**src/rtl/sync_fifo_pkg.sv**
```systemverilog
// Shared constants and helpers for the parametrised synchronous FIFO.
package sync_fifo_pkg;

   localparam int FIFO_MODE_STD  = 32'sd0;
   localparam int FIFO_MODE_FWFT = 32'sd1;

   function automatic int ptr_width(input int depth);
      if (depth > 32'sd1) begin
         return $clog2(depth);
      end else begin
         return 32'sd1;
      end
   endfunction

endpackage

```
**src/rtl/sync_fifo_if.sv**
```systemverilog
// Producer/consumer bus of the synchronous FIFO; master drives requests, slave is the FIFO.
interface sync_fifo_if #(
   parameter int WIDTH = 32'sd16,
   parameter int CW    = 32'sd4
);
   logic             flush;
   logic [WIDTH-1:0] data_in;
   logic             wr_en;
   logic             rd_en;
   logic [WIDTH-1:0] data_out;
   logic             rd_valid;
   logic [CW-1:0]    count;
   logic             wr_ack;
   logic             overflow;
   logic             underflow;
   logic             full;
   logic             empty;
   logic             almostfull;
   logic             almostempty;

   modport master (
      output flush, data_in, wr_en, rd_en,
      input  data_out, rd_valid, count, wr_ack, overflow, underflow,
      input  full, empty, almostfull, almostempty
   );

   modport slave (
      input  flush, data_in, wr_en, rd_en,
      output data_out, rd_valid, count, wr_ack, overflow, underflow,
      output full, empty, almostfull, almostempty
   );
endinterface

```
**src/rtl/sync_fifo_mem.sv**
```systemverilog
// FIFO storage: one synchronous write port, one asynchronous read port, no reset.
module sync_fifo_mem
   import sync_fifo_pkg::*;
#(
   parameter int WIDTH = 32'sd16,
   parameter int DEPTH = 32'sd8,
   parameter int AW    = ptr_width(DEPTH)
) (
   input  logic             clk,
   input  logic             we,
   input  logic [AW-1:0]    waddr,
   input  logic [WIDTH-1:0] wdata,
   input  logic [AW-1:0]    raddr,
   output logic [WIDTH-1:0] rdata
);

   logic [WIDTH-1:0] mem_r [DEPTH];

   // Write port
   always_ff @(posedge clk) begin
      if (we) begin
         mem_r[waddr] <= wdata;
      end
   end

   assign rdata = mem_r[raddr];

endmodule

```
**src/rtl/sync_fifo_param.sv**
```systemverilog
// Parametrised single-clock FIFO with threshold flags, occupancy count,
// synchronous flush and selectable registered or first-word-fall-through read.
module sync_fifo_param
   import sync_fifo_pkg::*;
#(
   parameter int  FIFO_WIDTH = 32'sd16,
   parameter int  FIFO_DEPTH = 32'sd8,
   parameter int  AF_LEVEL   = FIFO_DEPTH - 32'sd1,
   parameter int  AE_LEVEL   = 32'sd1,
   parameter int  FWFT       = FIFO_MODE_STD,
   localparam int CW         = $clog2(FIFO_DEPTH + 32'sd1)
) (
   input logic        clk,
   input logic        rst,
   sync_fifo_if.slave bus
);

   localparam int AW = ptr_width(FIFO_DEPTH);
   localparam logic [AW-1:0] LAST_PTR = AW'(FIFO_DEPTH - 32'sd1);

   if (FIFO_WIDTH < 32'sd1) begin : g_width_chk
      $fatal(1, "sync_fifo_param: FIFO_WIDTH must be >= 1");
   end
   if (FIFO_DEPTH < 32'sd2) begin : g_depth_chk
      $fatal(1, "sync_fifo_param: FIFO_DEPTH must be >= 2");
   end
   if ((AF_LEVEL < 32'sd1) || (AF_LEVEL > FIFO_DEPTH)) begin : g_af_chk
      $fatal(1, "sync_fifo_param: AF_LEVEL outside 1..FIFO_DEPTH");
   end
   if ((AE_LEVEL < 32'sd0) || (AE_LEVEL > FIFO_DEPTH - 32'sd1)) begin : g_ae_chk
      $fatal(1, "sync_fifo_param: AE_LEVEL outside 0..FIFO_DEPTH-1");
   end
   if ((FWFT != FIFO_MODE_STD) && (FWFT != FIFO_MODE_FWFT)) begin : g_mode_chk
      $fatal(1, "sync_fifo_param: FWFT must be 0 or 1");
   end

   logic [AW-1:0]         wr_ptr_r;
   logic [AW-1:0]         rd_ptr_r;
   logic [AW-1:0]         wr_ptr_nxt_s;
   logic [AW-1:0]         rd_ptr_nxt_s;
   logic [CW-1:0]         count_r;
   logic [FIFO_WIDTH-1:0] head_s;
   logic [FIFO_WIDTH-1:0] dout_r;
   logic                  full_s;
   logic                  empty_s;
   logic                  wr_acc_s;
   logic                  rd_acc_s;
   logic                  rd_valid_r;
   logic                  wr_ack_r;
   logic                  overflow_r;
   logic                  underflow_r;

   assign full_s  = (count_r == CW'(FIFO_DEPTH));
   assign empty_s = (count_r == CW'(32'sd0));

   // Accept decisions; a flush cycle swallows both requests
   always_comb begin
      wr_acc_s = 1'b0;
      rd_acc_s = 1'b0;
      if (!bus.flush) begin
         wr_acc_s = bus.wr_en && !full_s;
         rd_acc_s = bus.rd_en && !empty_s;
      end else begin
         wr_acc_s = 1'b0;
         rd_acc_s = 1'b0;
      end
   end

   // Explicit wrap keeps non-power-of-two depths inside the array
   always_comb begin
      wr_ptr_nxt_s = wr_ptr_r;
      rd_ptr_nxt_s = rd_ptr_r;
      if (wr_ptr_r == LAST_PTR) begin
         wr_ptr_nxt_s = '0;
      end else begin
         wr_ptr_nxt_s = wr_ptr_r + AW'(32'sd1);
      end
      if (rd_ptr_r == LAST_PTR) begin
         rd_ptr_nxt_s = '0;
      end else begin
         rd_ptr_nxt_s = rd_ptr_r + AW'(32'sd1);
      end
   end

   // Pointers, occupancy, status pulses and registered read data
   always_ff @(posedge clk) begin
      if (rst) begin
         wr_ptr_r    <= '0;
         rd_ptr_r    <= '0;
         count_r     <= '0;
         rd_valid_r  <= 1'b0;
         wr_ack_r    <= 1'b0;
         overflow_r  <= 1'b0;
         underflow_r <= 1'b0;
         dout_r      <= '0;
      end else if (bus.flush) begin
         wr_ptr_r    <= '0;
         rd_ptr_r    <= '0;
         count_r     <= '0;
         rd_valid_r  <= 1'b0;
         wr_ack_r    <= 1'b0;
         overflow_r  <= 1'b0;
         underflow_r <= 1'b0;
      end else begin
         if (wr_acc_s) begin
            wr_ptr_r <= wr_ptr_nxt_s;
         end
         if (rd_acc_s) begin
            rd_ptr_r <= rd_ptr_nxt_s;
            dout_r   <= head_s;
         end
         case ({wr_acc_s, rd_acc_s})
            2'b10:   count_r <= count_r + CW'(32'sd1);
            2'b01:   count_r <= count_r - CW'(32'sd1);
            default: count_r <= count_r;
         endcase
         rd_valid_r  <= rd_acc_s;
         wr_ack_r    <= wr_acc_s;
         overflow_r  <= bus.wr_en && full_s;
         underflow_r <= bus.rd_en && empty_s;
      end
   end

   sync_fifo_mem #(
      .WIDTH (FIFO_WIDTH),
      .DEPTH (FIFO_DEPTH),
      .AW    (AW)
   ) u_mem (
      .clk   (clk),
      .we    (wr_acc_s),
      .waddr (wr_ptr_r),
      .wdata (bus.data_in),
      .raddr (rd_ptr_r),
      .rdata (head_s)
   );

   assign bus.data_out    = (FWFT == FIFO_MODE_FWFT) ? head_s   : dout_r;
   assign bus.rd_valid    = (FWFT == FIFO_MODE_FWFT) ? !empty_s : rd_valid_r;
   assign bus.count       = count_r;
   assign bus.wr_ack      = wr_ack_r;
   assign bus.overflow    = overflow_r;
   assign bus.underflow   = underflow_r;
   assign bus.full        = full_s;
   assign bus.empty       = empty_s;
   assign bus.almostfull  = (count_r >= CW'(AF_LEVEL));
   assign bus.almostempty = (count_r <= CW'(AE_LEVEL));

endmodule
```
**src/flat_wrapper.sv**
```systemverilog
// flat-port wrapper written by rule: the top's interface ports become plain ports
module sync_fifo_param_flat import sync_fifo_pkg::*;
#(
   parameter int  FIFO_WIDTH = 32'sd16,
   parameter int  FIFO_DEPTH = 32'sd8,
   parameter int  AF_LEVEL   = FIFO_DEPTH - 32'sd1,
   parameter int  AE_LEVEL   = 32'sd1,
   parameter int  FWFT       = FIFO_MODE_STD,
   localparam int CW         = $clog2(FIFO_DEPTH + 32'sd1)
)
  (clk, rst, bus_flush, bus_data_in, bus_wr_en, bus_rd_en, bus_data_out, bus_rd_valid, bus_count, bus_wr_ack, bus_overflow, bus_underflow, bus_full, bus_empty, bus_almostfull, bus_almostempty);
  sync_fifo_if bus_i ();
  input logic clk;
  input logic rst;
  input wire logic [$bits(bus_i.flush)-1:0] bus_flush;
  input wire logic [$bits(bus_i.data_in)-1:0] bus_data_in;
  input wire logic [$bits(bus_i.wr_en)-1:0] bus_wr_en;
  input wire logic [$bits(bus_i.rd_en)-1:0] bus_rd_en;
  output wire logic [$bits(bus_i.data_out)-1:0] bus_data_out;
  output wire logic [$bits(bus_i.rd_valid)-1:0] bus_rd_valid;
  output wire logic [$bits(bus_i.count)-1:0] bus_count;
  output wire logic [$bits(bus_i.wr_ack)-1:0] bus_wr_ack;
  output wire logic [$bits(bus_i.overflow)-1:0] bus_overflow;
  output wire logic [$bits(bus_i.underflow)-1:0] bus_underflow;
  output wire logic [$bits(bus_i.full)-1:0] bus_full;
  output wire logic [$bits(bus_i.empty)-1:0] bus_empty;
  output wire logic [$bits(bus_i.almostfull)-1:0] bus_almostfull;
  output wire logic [$bits(bus_i.almostempty)-1:0] bus_almostempty;
  assign bus_i.flush = bus_flush;
  assign bus_i.data_in = bus_data_in;
  assign bus_i.wr_en = bus_wr_en;
  assign bus_i.rd_en = bus_rd_en;
  assign bus_data_out = bus_i.data_out;
  assign bus_rd_valid = bus_i.rd_valid;
  assign bus_count = bus_i.count;
  assign bus_wr_ack = bus_i.wr_ack;
  assign bus_overflow = bus_i.overflow;
  assign bus_underflow = bus_i.underflow;
  assign bus_full = bus_i.full;
  assign bus_empty = bus_i.empty;
  assign bus_almostfull = bus_i.almostfull;
  assign bus_almostempty = bus_i.almostempty;
  sync_fifo_param #(.FIFO_WIDTH(FIFO_WIDTH), .FIFO_DEPTH(FIFO_DEPTH), .AF_LEVEL(AF_LEVEL), .AE_LEVEL(AE_LEVEL), .FWFT(FWFT)) u_core (.clk(clk), .rst(rst), .bus(bus_i));
endmodule
```
**config.mk**
```make
export PLATFORM = asap7
export DESIGN_NAME = sync_fifo_param_flat
export DESIGN_NICKNAME = d
export VERILOG_FILES = /design/src/rtl/sync_fifo_pkg.sv /design/src/rtl/sync_fifo_if.sv /design/src/rtl/sync_fifo_mem.sv /design/src/rtl/sync_fifo_param.sv /design/src/flat_wrapper.sv
export SDC_FILE = /design/constraint.sdc
export NUM_CORES = 1
export LEC_CHECK = 0
export ABC_AREA = 1
export BUFFER_PORTS_ARGS = -buffer_cell BUFx4_ASAP7_75t_R
export CAP_MARGIN = 20
export CORE_MARGIN = 1.5
export CORE_UTILIZATION = 56
export CORNER = TC
export DETAILED_ROUTE_END_ITERATION = 8
export GPL_ROUTABILITY_DRIVEN = 0
export PLACE_DENSITY = 0.79
export SYNTH_ARGS = -nofsm -noshare
export SYNTH_HDL_FRONTEND = slang
export SYNTH_SLANG_ARGS = --single-unit
```
**constraint.sdc**
```tcl
# times in ps, capacitances in fF
create_clock -name clk -period 260 [get_ports clk]
set_input_delay 26 -clock clk [delete_from_list [all_inputs] [get_ports clk]]
set_output_delay 26 -clock clk [all_outputs]
set_load 1 [all_outputs]
```
Yosys cells after proc, flatten, opt, wreduce, memory -nomap -nowiden --
Memories as Yosys holds them, arrays and structs flattened. A register that Yosys moved wholly into a read port is not among the register bits. Index checks and enable logic that the tools add are counted.
Storage, ports and cells: register bits after elaboration 14, RAM bits 128, input bits 21, output and inout bits 28, logic and storage cells 37, memories kept 1
Cells by class: add/subtract/negate cells 4, $lt $le $gt $ge 2, equal/unequal tests 5, mux-type cells 7, bitwise gates (word level) 1, reductions and logical operators 10
Memory list:
- u_core.u_mem.mem_r | depth 8, width 16, rd ports 1, clocked after Yosys merged registers in 1, wr ports 1, line sync_fifo_mem.sv:17 | logic [WIDTH-1:0] mem_r [DEPTH];
Operator list (number):
- one-hot mux 4 bit (2 select lines) | 1
- adder 3 x 1 -> 3 bit (second input constant) | 2
- == test 3 bit (second input constant) | 2
- 2-to-1 mux 3 bit | 2
- adder 4 x 1 -> 4 bit (second input constant) | 1
- == test 4 bit (second input constant) | 1
- greater-or-equal comparator 4 x 3 -> 1 bit (second input constant) | 1
- <= comparator 4 x 1 -> 1 bit (second input constant) | 1
- logical AND 1 bit | 4
- logical NOT 4 bit | 1
- 2-to-1 mux 1 bit | 4
- subtractor 4 x 1 -> 4 bit (second input constant) | 1
- == test 2 x 1 -> 1 bit (second input constant) | 1
- == test 2 bit (second input constant) | 1
- logical NOT 1 bit | 2
- AND reduction 2 bit | 1
- nonzero test 2 bit | 1
- OR reduction 2 bit | 1
- inverter 1 bit | 1

Depth between registers and ports, before layout --
depth in word-level cells 6, depth in mapped cells 9

Modules after synthesis --
A second synthesis with hierarchy kept.
Second synthesis, totals: cells, all modules 949, area, all modules 117.836 um2
By module, submodules not included:
- sync_fifo_mem | instances 1, cells each 770, area each 95.295 um2, seq. area each 37.325 um2
- sync_fifo_param | instances 1, cells each 179, area each 22.541 um2, seq. area each 8.748 um2

Least setup slack after synthesis --
Ideal clock, no wire load.
kind reg2reg, start register u_core.count_r[2], in the netlist u_core.bus.count[2], end memory u_core.u_mem.mem_r[0][10] in the netlist's numbering, setup time 21.3 ps, data arrival time 262.1 ps, data required time 238.7 ps, setup slack -23.5 ps, cell stages (with the launch flop) 9, path buffers 2, clock period less this slack 283.5 ps, cells stage by stage DFFHQNx1 INVx4 NOR2x2 AOI21x1 AND3x1 BUFx3 BUFx3 NAND2x1 OAI21x1
Between the ends: cells in the longest elaborated chain, start to end 6
Ends and longest elaborated chain:
- start: declaration | line sync_fifo_param.sv:41 | logic [CW-1:0] count_r;
- start signal: assignment | line sync_fifo_param.sv:113 | 2'b10: count_r <= count_r + CW'(32'sd1);
- start signal: assignment | line sync_fifo_param.sv:114 | 2'b01: count_r <= count_r - CW'(32'sd1);
- start signal: assignment | line sync_fifo_param.sv:115 | default: count_r <= count_r;
- == test 4 bit | line sync_fifo_param.sv:53 | assign full_s = (count_r == CW'(FIFO_DEPTH));
- logical NOT 1 bit | line sync_fifo_param.sv:61 | wr_acc_s = bus.wr_en && !full_s;
- logical AND 1 bit | line sync_fifo_param.sv:61
- 2-to-1 mux 1 bit | line sync_fifo_param.sv:60 | if (!bus.flush) begin
- 2-to-1 mux 1 bit | line sync_fifo_mem.sv:21 | if (we) begin
- 2-to-1 mux 1 bit (implied by the code) | line sync_fifo_mem.sv:22 | mem_r[waddr] <= wdata;
- end: declaration | line sync_fifo_mem.sv:17
No other way between the ends.

==> run_results.csv <==
group,metric,value,unit
drt,vias,8361,
hold_path,min_from,"bus_data_in[1]",
critical_path,path_delay_family,"flip-flops",
critical_path,r2r_start,"u_core.rd_ptr_r[0]$_SDFFE_PP0P_",
critical_path,critPathKind,"reg -> reg",
clocking,insertion_delay,85,ps
floorplan,core-area,209,um^2
synthesis,synth_area_per_cell,0.126,um^2
power,pwr-share-clk,42.7,%
drt,wl_m4,304,um
drt,via_per_inst,7.08,
clocking,cts_tree,"built",
sta,setup-tns-final,-230,ps
clocking,cts_buffers,17,
power,power.leakage,154,nW
synthesis,syn_area,119,um^2
critical_path,reg2reg_to,"u_core.bus.data_out[1]$_SDFFE_PP0P_",
power,internal-power,1.33,mW
floorplan,die_w,17.6,um
placement,io_buffers,48,
status,outcome,"finished with violations",
power,ir_worst_vdd,5.88,mV
sta,worst_pin_slew,192,ps
synthesis,yosysMostFrequentCell,"OAI21x1",
sta,max_freq,3370,MHz
critical_path,crit_slowest_cell,"DFFHQNx3",
drt,top_layer_used,"M5",
synthesis,yosys_register_bits,158,
synthesis,synth_top_area_share,38.6,%
drt,finalWirelength,2510,um
drt,wl_per_cell,2.12,um
critical_path,critPathBufInv,1,
synthesis,synthTopCellsByCount,"OAI21x1, NAND2x1, DFFHQNx1, NOR2x1",
power,seq_power_share,47.0,%
sta,setup_ws,-36.4,ps
placement,hpwl,1630,um
synthesis,ys_seq_area_share,38.6,%
floorplan,rows,53,
drt,wl_m3,1200,um
global_routing,grt_pass1_vias,7464,
flow_run,maxCapViolCount,0,
drt,drt-m2-wl,977,um
cells_and_area,drive_gt1_share,26.5,%
synthesis,synth.largest_area_cell,"DFFHQNx1",
sta,slew_headroom,40.0,%
critical_path,critPathLaunchType,"flip-flop",
drt,drt_iter0_drc,103,
critical_path,required,328,ps
placement,place_area,131,um^2
synthesis,synth_flop_cell,"DFFHQNx1",
cells_and_area,fin_nets,1083,
synthesis,synth_area_leaders,"DFFHQNx1, OAI21x1, NAND2x1",
clocking,cts.clk_slew.worst_paths,17,ps
synthesis,synth_cell_type_count,22,
floorplan,fp.dieH,17.6,um
clocking,cts_max_path_buffers,2,
sta,setup-violations-final,27,
clocking,clock-sinks,158,
critical_path,rrSetupSlack,-36,ps
power,pwr-share-comb,10.4,%
clocking,cts-root-buf,"BUFx4",
drt,post-route-drc-count,0,
global_routing,grt_max_degree,67,
sta,timing.hold.ws,5.12,ps
hold_path,hold_class,"in -> reg",
floorplan,io_pins,49,
sta,skew,5.62,ps
sta,rsz0062_at_grt,"true",
sta,period_share,114,%
drt,firstDrtPassIters,2,
critical_path,crit_fanout,66,
sta,hold_violations,0,
cells_and_area,final_core_util,69.0,%
cells_and_area,stdcell_area,144,um^2
drt,ant_nets,0,
critical_path,endpoint_kind,"flip-flop",
status,violations,"negative setup slack",
synthesis,ys_async_sr_fraction,0,%
clocking,cts.htree.levels,4,
floorplan,die_area,310,um^2
global_routing,grt_pass1_wl,3930,um
cells_and_area,antenna_cells,0,
critical_path,worstRegToRegCells,6,
synthesis,syn_inst,948,
sta,min_period,296,ps
critical_path,arrival,364,ps
global_routing,grt_usage,10.1,%
critical_path,path_cells,"BUFx24, NOR2x1, OAI21x1, AOI21x1, OAI21x1, AOI21x1",
hold_path,min_to,"u_core.u_mem.mem_r[5][1]$_DFFE_PP_",
hold_path,whs_path_depth,5,
cells_and_area,syn_to_final_growth,20.5,%
power,p_sw,0.435,mW
placement,place_ws,7.96,ps
sta,finalMaxSlewViolations,0,
synthesis,yosys_warnings,1,
floorplan,initial_core_util,57.2,%
synthesis,synth_nets,969,
power,pwr_density_cell,12300,mW/mm^2
power,switching_share,24.6,%
global_routing,grt_overflow,0,
critical_path,slowest_delay,78,ps
-- stage by stage --
step           cells  total power [mW]
2_1_floorplan    948             0.986
3_3_place_gp    1083              1.02
3_5_place_dp    1083              1.02
4_1_cts         1174              1.77
5_1_grt         1181              1.80
6_report        1181              1.77
-- kinds of logic after synthesis --
group | Yosys count | synth area share (%)
buffers and inverters | 137 | 7.58
DFF | 158 | 38.6
AOI/OAI and AO/OA | 271 | 25.3
xor gates and xnor gates | 3 | 0.403
and+or+nand+nor | 379 | 28.1
-- registers in the layout, indices dropped and copies added (netlist names) --
name / count
u_core.bus.data_out: 16
u_core.u_mem.mem_r: 128
u_core.rd_ptr_r: 3
u_core.wr_ptr_r: 3
u_core.bus.underflow: 1
u_core.bus.count: 4
u_core.bus.overflow: 1
u_core.bus.wr_ack: 1
u_core.bus.rd_valid: 1
-- area by class of cell --
class	count	area (um^2)
fillers	1048	64.7
multi-input cells	653	67.4
well taps	106	3.09
clock buffers	25	5.50
flip-flops and latches	158	46.1
clock inverters	7	0.875
inverters	56	2.64
repair buffers	176	18.3
-- tightest hold or removal path, stage by stage --
cell and delay, ps:
BUFx2 15, BUFx4 25, INVx1 12, OR3x1 18, NAND2x1 9
-- how the worst max path moves through the flow --
stage | from | endpoint | depth (start not counted)
6_report | u_core.rd_ptr_r[0]$_SDFFE_PP0P_ | u_core.bus.data_out[1]$_SDFFE_PP0P_ | 6
4_1_cts | u_core.bus.count[2]$_SDFFE_PP0P_ | bus_almostfull | 6
5_1_grt | u_core.bus.count[0]$_SDFFE_PP0P_ | bus_almostfull | 5
2_1_floorplan | u_core.bus.count[2]$_SDFFE_PP0P_ | u_core.u_mem.mem_r[4][0]$_DFFE_PP_ | 9
3_5_place_dp | u_core.bus.count[2]$_SDFFE_PP0P_ | u_core.u_mem.mem_r[7][10]$_DFFE_PP_ | 8
3_3_place_gp | u_core.bus.count[2]$_SDFFE_PP0P_ | u_core.u_mem.mem_r[7][10]$_DFFE_PP_ | 8
-- power by group through the flow --
stage	Combinational, mW	Clock [mW]	Sequential (mW)
CTS	0.180	0.756	0.830
detailed placement	0.166	0	0.853
global placement	0.165	0	0.852
global route	0.192	0.778	0.831
finish	0.183	0.754	0.830
floorplan	0.136	0	0.850
-- per-layer routing --
layer	up-vias	track usage, %
M7	-	0
M3	478	19.6
M1	3278	-
M6	0	0
M4	26	3.06
M2	4579	24.8
M5	0	1.54
-- placed cells by master (no fill, tap or decap), types with 7 or more instances in the layout --
master    instances
INVx1            49
NOR2x1          151
BUFx4f            7
NAND2x2          53
BUFx10           21
AOI21x1          53
OR3x1            49
BUFx3            51
NAND2x1         108
OAI21x1         164
BUFx6f           20
BUFx2            48
DFFHQNx1        156
BUFx4            45
AO21x1           51
-- what timing repair did --
| action | in CTS | in global routing |
|---|---|---|
| hold buffers | 46 | 0 |
| endpoints found under the setup margin | 4 | 110 |
| pin swaps | 7 | 29 |
| endpoints found under the hold margin | 114 | 0 |
| resized for setup | 10 | 34 |
| cloned | 0 | 1 |
| setup buffers | 15 | 6 |
Note: power is estimated with default switching activity, not from simulation.
